<file path="src/rtl/sb_pkg.sv">
// Shared types and defaults for the posted-write store buffer.
// Entry widths track the package defaults.
package sb_pkg;

  localparam int SB_DEPTH = 4;
  localparam int SB_DW    = 16;
  localparam int SB_AW    = 8;
  localparam int SB_PTR_W = $clog2(SB_DEPTH);

  typedef struct packed {
    logic             valid;
    logic [SB_AW-1:0] addr;
    logic [SB_DW-1:0] data;
  } sb_entry_t;

endpackage

</file>
<file path="src/rtl/sb_fwd_match.sv">
// Youngest-first address match over the buffered stores.
// Scans oldest to youngest so the youngest hit overwrites older ones.
module sb_fwd_match
  import sb_pkg::*;
#(
  parameter int DEPTH = SB_DEPTH,
  parameter int PW    = $clog2(DEPTH)
) (
  input  logic                    en,
  input  logic [SB_AW-1:0]        addr,
  input  sb_entry_t [DEPTH-1:0]   ents,
  input  logic [PW-1:0]           head,
  input  logic [PW:0]             count,
  output logic                    hit,
  output logic [SB_DW-1:0]        data
);

  logic [PW-1:0] idx;

  always_comb begin
    hit  = 1'b0;
    data = '0;
    idx  = '0;
    for (int i = 0; i < DEPTH; i++) begin
      idx = head + PW'(i);
      if (en && ((PW+1)'(i) < count) &&
          ents[idx].valid &&
          ents[idx].addr == addr) begin
        hit  = 1'b1;
        data = ents[idx].data;
      end
    end
  end

endmodule

</file>
<file path="src/rtl/store_buffer.sv">
// Posted-write FIFO in front of the data memory port.
// Loads own the port; stores drain one per idle cycle.
module store_buffer
  import sb_pkg::*;
#(
  parameter int DEPTH = SB_DEPTH,
  parameter int DW    = SB_DW,
  parameter int AW    = SB_AW
) (
  input  logic          clk,
  input  logic          rst_n,
  input  logic          st_valid,
  input  logic [AW-1:0] st_addr,
  input  logic [DW-1:0] st_data,
  output logic          st_ready,
  input  logic          ld_valid,
  input  logic [AW-1:0] ld_addr,
  output logic [DW-1:0] ld_data,
  output logic          ld_fwd,
  output logic [AW-1:0] mem_addr,
  output logic [DW-1:0] mem_wd,
  output logic          mem_we,
  input  logic [DW-1:0] mem_rd,
  output logic          sb_empty
);

  localparam int PW = $clog2(DEPTH);

  sb_entry_t [DEPTH-1:0] ents_q, ents_d;
  logic [PW-1:0] head_q, head_d;
  logic [PW-1:0] tail_q, tail_d;
  logic [PW:0]   count_q, count_d;

  logic          push, pop;
  logic          hit;
  logic [DW-1:0] hit_data;

  assign st_ready = (count_q != (PW+1)'(DEPTH));
  assign sb_empty = (count_q == '0);
  assign push     = st_valid && st_ready;
  assign pop      = !ld_valid && !sb_empty;

  always_comb begin
    mem_addr = '0;
    mem_wd   = '0;
    mem_we   = 1'b0;
    if (ld_valid) begin
      mem_addr = ld_addr;
    end else if (!sb_empty) begin
      mem_addr = ents_q[head_q].addr;
      mem_wd   = ents_q[head_q].data;
      mem_we   = 1'b1;
    end
  end

  sb_fwd_match #(
    .DEPTH (DEPTH),
    .PW    (PW)
  ) u_match (
    .en    (ld_valid),
    .addr  (ld_addr),
    .ents  (ents_q),
    .head  (head_q),
    .count (count_q),
    .hit   (hit),
    .data  (hit_data)
  );

  assign ld_fwd  = hit;
  assign ld_data = hit ? hit_data : mem_rd;

  always_comb begin
    ents_d  = ents_q;
    head_d  = head_q;
    tail_d  = tail_q;
    count_d = count_q;
    if (pop) begin
      ents_d[head_q].valid = 1'b0;
      head_d = head_q + 1'b1;
    end
    // a full buffer never pushes, so tail cannot alias a popping head
    if (push) begin
      ents_d[tail_q] = '{valid: 1'b1, addr: st_addr, data: st_data};
      tail_d = tail_q + 1'b1;
    end
    case ({push, pop})
      2'b10:   count_d = count_q + 1'b1;
      2'b01:   count_d = count_q - 1'b1;
      default: count_d = count_q;
    endcase
  end

  always_ff @(posedge clk) begin
    if (!rst_n) begin
      ents_q  <= '0;
      head_q  <= '0;
      tail_q  <= '0;
      count_q <= '0;
    end else begin
      ents_q  <= ents_d;
      head_q  <= head_d;
      tail_q  <= tail_d;
      count_q <= count_d;
    end
  end

endmodule

</file>
<file path="config.mk">
export PLATFORM = ihp-sg13g2
export DESIGN_NAME = store_buffer
export DESIGN_NICKNAME = d
export VERILOG_FILES = /design/src/rtl/sb_pkg.sv /design/src/rtl/sb_fwd_match.sv /design/src/rtl/store_buffer.sv
export SDC_FILE = /design/constraint.sdc
export NUM_CORES = 1
export LEC_CHECK = 0
export BUFFER_PORTS_ARGS = -buffer_cell sg13g2_buf_2
export CAP_MARGIN = 20
export CORE_MARGIN = 18
export CORE_UTILIZATION = 55
export CTS_BUF_LIST = sg13g2_buf_4 sg13g2_buf_8
export DETAILED_ROUTE_END_ITERATION = 8
export PLACE_DENSITY = 0.85
export SYNTH_ARGS = -nofsm -noshare
export SYNTH_HDL_FRONTEND = slang
export SYNTH_HIERARCHICAL = 1
export SYNTH_SLANG_ARGS = --single-unit
</file>
<file path="constraint.sdc">
create_clock -name clk -period 3.55 [get_ports clk]
set_clock_uncertainty 0.1 [all_clocks]
set_input_delay 1.065 -clock clk [delete_from_list [all_inputs] [get_ports clk]]
set_output_delay 1.065 -clock clk [all_outputs]
set_load 0.01 [all_outputs]
</file>
Yosys cells after proc, flatten, opt, wreduce, memory -nomap -nowiden

Index checks and enable logic that the tools add are counted.
W data, S select, Z words.

Output and inout port bits: 44
Word-level logic and storage cells: 91
Register bits: 107

Magnitude comparators: 11
$add $sub $neg: 6
Equality and inequality tests: 7
Mux-type cells: 32
Reduce and logical (&&, ||, !) cells: 20

Operator list:

| cell                  | count |
|---|---|
| $bmux W25 S2          | 4 |
| $bwmux W100           | 2 |
| $mux W100             | 2 |
| $mux W25              | 6 |
| $mux W16              | 7 |
| $demux W25 S2         | 2 |
| $eq A8 B8 Y1          | 4 |
| $logic_and A1 B1 Y1   | 16 |
| $mux W8               | 2 |
| $lt A2 B3 Y1 const B  | 5 |
| $lt A1 B3 Y1 const A  | 2 |
| $lt A2 B3 Y1 const A  | 2 |
| $mux W1               | 6 |
| $pmux W3 S2           | 1 |
| $add A2 B1 Y2 const B | 2 |
| $add A2 B2 Y2 const B | 2 |
| $ge A2 B1 Y1 const B  | 2 |
| $add A3 B1 Y3 const B | 1 |
| $logic_not A3 Y1      | 1 |
| $ne A3 B3 Y1 const B  | 1 |
| $sub A3 B1 Y3 const B | 1 |
| $eq A2 B1 Y1 const B  | 1 |
| $eq A2 B2 Y1 const B  | 1 |
| $logic_not A1 Y1      | 2 |
| $reduce_bool A2 Y1    | 1 |

Longest topological paths before layout

Depth after elaboration: 9
Gate-level depth with buffers: 14
Mapped depth without buffers: 8

Modules after synthesis

The synthesis kept the hierarchy.

By module, submodules not included:

| module       | sequential area each (um^2) | cells each | area each (um^2) | instances |
|---|---|---|---|---|
| store_buffer | 5241.8                      | 584        | 10775.4          | 1 |
| sb_fwd_match | 0.0                         | 299        | 6557.2           | 1 |

Worst setup path after synthesis

Ideal clock, no wire load.

Path type: input to output
From: input ld_addr[6]
To: output ld_data[10]
Arrival time: 2.497 ns
Data required time: 2.385 ns
Cell stages on the path: 12
Path slack: -0.112 ns
Cell sequence: buf_2 xnor2_1 nand4_1 or4_1 buf_8 inv_2 nor2_2 buf_8 nand3_1 buf_1 buf_2 mux2_1

Cells in the longest elaborated chain, start to end: 7
Elaborated cells between the ends (all ways): 17
Those cells by class: 4 x eq/ne; 9 x mux; 4 x reduce/logical

RTL lines:

| element              | RTL line           | RTL |
|---|---|---|
| start, declared      | store_buffer.sv:17 | `input logic [AW-1:0] ld_addr,` |
| $eq A8 B8 Y1         | sb_fwd_match.sv:28 | `ents[idx].addr == addr) begin` |
| $logic_and A1 B1 Y1  | sb_fwd_match.sv:27 | `ents[idx].valid &&` |
| $mux W1 (3 in a row) | sb_fwd_match.sv:26 | `if (en && ((PW+1)'(i) < count) &&` |
| $mux W1 *            | sb_fwd_match.sv:26 |  |
| net ld_fwd           | store_buffer.sv:19 | `output logic ld_fwd,` |
| $mux W16 *           | store_buffer.sv:70 | `assign ld_data = hit ? hit_data : mem_rd;` |
| end, declared        | store_buffer.sv:18 | `output logic [DW-1:0] ld_data,` |

Mark *: on every way through the listed nets, which the timed path passes. The rest lies on a longest branch.

Final worst setup path

From: input ld_addr[1]
To: output ld_data[0]

Cells in the longest elaborated chain, start to end: 7
Elaborated cells between the ends (all ways): 17
Those cells by class: 4 x eq/ne; 9 x mux; 4 x reduce/logical

RTL lines:

| element               | RTL line           | RTL |
|---|---|---|
| $eq A8 B8 Y1          | sb_fwd_match.sv:28 |  |
| $logic_and A1 B1 Y1   | sb_fwd_match.sv:27 |  |
| $mux W16 (3 in a row) | sb_fwd_match.sv:26 |  |
| $mux W16 *            | sb_fwd_match.sv:26 |  |
| net hit_data[0]       | store_buffer.sv:36 | `logic [DW-1:0] hit_data;` |
| $mux W16 *            | store_buffer.sv:70 |  |

Marks and branches as above.

==> results.md <==
| Step | Quantity | Value |
|:---|:---|:---|
| grt | Global-route usage over all layers | 9.42% |
| placement | Pre-CTS WS | -0.0135 ns |
| finish | Number of nets in the layout | 1200 |
| clocking | Total clock buffers created by CTS | 17 |
| run | Max-cap viol count | 0 |
| min path | Hold/Removal Path Class | reg -> reg |
| clocking | Clk sink count | 107 |
| timing | Post-Route Setup TNS | 0 ns |
| clocking | H-tree depth | 4 |
| timing | Final setup violation count | 0 |
| synthesis | Biggest area consumer among synthesized cells | sg13g2_dfrbpq_1 |
| power | Power density over cell area | 156 mW/mm2 |
| synthesis | Area contributors post-synth | sg13g2_dfrbpq_1, sg13g2_mux4_1, sg13g2_mux2_1, sg13g2_a21oi_1, sg13g2_buf_16 |
| min path | Startpoint of the lowest-slack hold path | ents_q[24] |
| routing | Router iterations before antenna repair | 5 |
| timing | Final Cycle Share | 98.6% |
| setup path | Endpoint required time on the critical path | 2.38 ns |
| setup path | Path depth of the worst reg2reg path | 7 |
| synthesis | Number of unique standard cell types used by synthesis | 39 |
| finish | Share of post-route cells with drive strength above 1 | 16.5% |
| synthesis | Post-Synthesis Mean Instance Area | 19.6 um2 |
| setup path | Worst setup path class | in -> out |
| setup path | Worst reg2reg path startpoint | count_q[0] |
| setup path | Capturing element type of the critical path | output port |
| synthesis | Top-area cell type share of the netlist area | 30.2% |
| synthesis | Simple-Gate Fraction of Synth Area | 14.2% |
| routing | Routed wire length | 33000 um |
| clocking | Clock input transition at the sequential cells of the worst setup and hold paths | 0.03 ns |
| power | Total power | 3.03 mW |
| grt | Global-route wire length before repair | 50900 um |
| synthesis | Share of synthesized area spent on multiplexers | 34.4% |
| routing | Number of DRC violations after detailed-routing iteration 0 | 454 |
| run status | Outcome | complete, but fails checks |
| power | Largest vdd supply drop | 0.00277 V |
| setup path | Data arrival at the endpoint of the critical path | 2.34 ns |
| floorplanning | Die area | 0.0456 mm2 |
| placement | Post-DP HPWL | 25400 um |
| finish | Signed area change from the synthesized netlist to the final layout | 11.9% |
| grt | Vias in the first global route | 7561 |
| synthesis | Combinational family with the most area after synthesis | multiplexers |
| routing | Vias after detailed routing | 7562 |
| grt | Remaining global-route overflow | 0 |
| timing | Time the worst path needs with I/O delays and setup | 3.50 ns |
| setup path | Startpoint type of the worst setup path | input port |
| clocking | Clock latency on the worst-skew pair | 0.23 ns |
| routing | Antenna viol nets, final | 0 |
| min path | Worst hold path stage count | 2 |
| floorplanning | Die width | 214 um |
| clocking | Clock tree from TritonCTS | done |
| synthesis | Commonest cells in the synthesized netlist | sg13g2_mux4_1, sg13g2_dfrbpq_1, sg13g2_a21oi_1 |
| timing | Slew of the pin with the lowest slew margin | 0.561 ns |
| synthesis | Most used DFF post-synth | sg13g2_dfrbpq_1 |
| timing | Crit path setup slack, layout | 0.0481 ns |
| run status | Violated checks | max-fanout violations |
| timing | RSZ-0062 raised after global routing | yes |
| timing | Max_slew headroom | 77.6% |
| synthesis | Post-Syn Area | 0.0173 mm2 |
| routing | Average wire per cell in the routed design | 28.7 um |
| synthesis | Fraction of synthesized cell area in xor and xnor cells | 3.35% |
| synthesis | Library cell with the highest instance count after synthesis | sg13g2_mux4_1 |
| synthesis | Share of the yosys chip area belonging to registers | 30.2% |
| clocking | Clock Root Buffer | sg13g2_buf_8 |
| timing | Number of max-fanout violations in the final report | 1 |
| power | Static leakage | 832 nW |
| finish | Finished Core Util | 63.0% |
| synthesis | Complex-gate fraction of the synthesized area | 7.93% |
| setup path | Reg2Reg Capture Point | ents_q[76] |
| floorplanning | Number of primary I/O pins | 96 |
| floorplanning | Die H | 214 um |
| routing | DR DRC count | 0 |
| floorplanning | Initial Utilization | 56.3% |
| routing | Number of vias per cell | 6.57 |
| setup path | Highest fanout seen on the critical path | 5 |
| floorplanning | Taps Inserted | 0 |
| min path | Worst-case hold path end point | ents_q[24] |
| finish | Count of antenna diodes in the layout | 0 |
| timing | Hold violation count in the final report | 0 |
| setup path | Register-to-register setup slack | 1.57 ns |
| grt | Number of antenna violations at the first check in global routing | 0 |
| floorplanning | FP Rows | 46 |
| grt | Pin count of the biggest net entering global routing | 17 |
| timing | Maximum clock frequency | 0.286 GHz |
| timing | Pins over their slew limit | 0 |
| clocking | Number of buffers on the longest clock path | 2 |
| timing | Worst hold slack | 0.245 ns |
| synthesis | Register bit total from synthesis | 107 |
| placement | GPL Wtd Cong | 0.502 |
| floorplanning | Core Area | 0.0308 mm2 |
| synthesis | Number of instances in the synthesized netlist | 883 |
| placement | Number of input and output port buffers inserted | 95 |
| synthesis | Count of yosys warnings during synthesis | 4 |
## layout make-up
type / count / area [um2]
Fill cell: 1476 / 11400
Clock buffer: 17 / 401
Multi-Input combinational cell: 643 / 10400
Sequential cell: 107 / 5240
Tie cell: 107 / 777
Inverter: 41 / 225
Clock inverter: 5 / 27.2
Timing Repair Buffer: 231 / 2330
## worst max-delay path by stage
stage / slack [ns] / end / cells past startpoint / from
6_report: 0.05 / ld_data[0] / 11 / ld_addr[1]
3_5_place_dp: -0.01 / ld_data[1] / 12 / ld_addr[6]
5_1_grt: -0.03 / ld_data[15] / 12 / ld_addr[6]
2_1_floorplan: 0.02 / ld_data[10] / 12 / ld_addr[6]
3_3_place_gp: 0.005 / ld_data[13] / 10 / ld_addr[6]
4_1_cts: 0.004 / ld_data[9] / 10 / ld_addr[6]
## routing by layer
layer,up-vias,global-route usage [%],wire [um]
Metal1,3840,-,-
Metal2,3501,25.2,18200
Metal3,219,13.5,13300
Metal4,2,0.379,1560
Metal5,-,0,21
## critical path, cell delays in order
cell            delay [ns]
sg13g2_buf_2          0.11
sg13g2_xnor2_1        0.11
sg13g2_nand4_1        0.11
sg13g2_or4_1          0.26
sg13g2_buf_8          0.11
sg13g2_buf_1          0.08
sg13g2_nor2b_1        0.10
sg13g2_mux2_2         0.14
sg13g2_a21o_1         0.07
sg13g2_mux2_1         0.09
sg13g2_buf_2          0.08
## sequential cells by signal (all words and copies together), names as in the netlist
| register | cells |
|---|---|
| ents_q | 100 |
| count_q | 3 |
| head_q | 2 |
| tail_q | 2 |
## placed cells by master (no fill, tap or decap), types with 7 or more instances in the layout
master,n
sg13g2_or3_1,27
sg13g2_nor2_1,15
sg13g2_nor2b_1,20
sg13g2_a21oi_1,83
sg13g2_nand3_1,8
sg13g2_nand2b_1,51
sg13g2_buf_4,9
sg13g2_dfrbpq_1,106
sg13g2_mux4_1,118
sg13g2_a21o_1,18
sg13g2_xnor2_1,33
sg13g2_mux2_1,69
sg13g2_a22oi_1,9
sg13g2_buf_1,97
sg13g2_nand2_2,9
sg13g2_buf_2,106
sg13g2_xor2_1,7
sg13g2_buf_8,32
sg13g2_nor2_2,10
sg13g2_inv_1,45
sg13g2_o21ai_1,31
sg13g2_mux2_2,11
sg13g2_nand2_1,59
sg13g2_tiehi,107
sg13g2_and2_1,42
## what timing repair did
item | 4_1_cts | 5_1_grt
setup buffers | 1 | 10
endpoints found under the setup margin | 9 | 16
resized for setup | 4 | 28
pin swaps | 2 | 23
hold buffers | 0 | 0
## power breakdown
part | switching, mW | internal, mW | total (mW)
Clock | 0.305 | 0.354 | 0.660
Combinational | 0.240 | 0.395 | 0.635
Sequential | 0.0467 | 1.69 | 1.74
## cell families (layout without fill, tap and decap cells)
| group | after synthesis | after routing |
|---|---|---|
| other cells | 1 | 107 |
| xor+xnor | 40 | 40 |
| flops | 107 | 107 |
| simple gates | 263 | 263 |
| buf+inv | 132 | 294 |
| mux | 198 | 198 |
| compound gates | 142 | 142 |
## through the flow
| step | instance area, um2 | std cells |
|---|---|---|
| after floorplan | 18100 | 989 |
| after global placement | 18600 | 1120 |
| after detailed placement | 18600 | 1120 |
| after CTS | 19100 | 1143 |
| after global routing | 19400 | 1151 |
| final | 19400 | 1151 |
(Power assumes the default switching activity.)
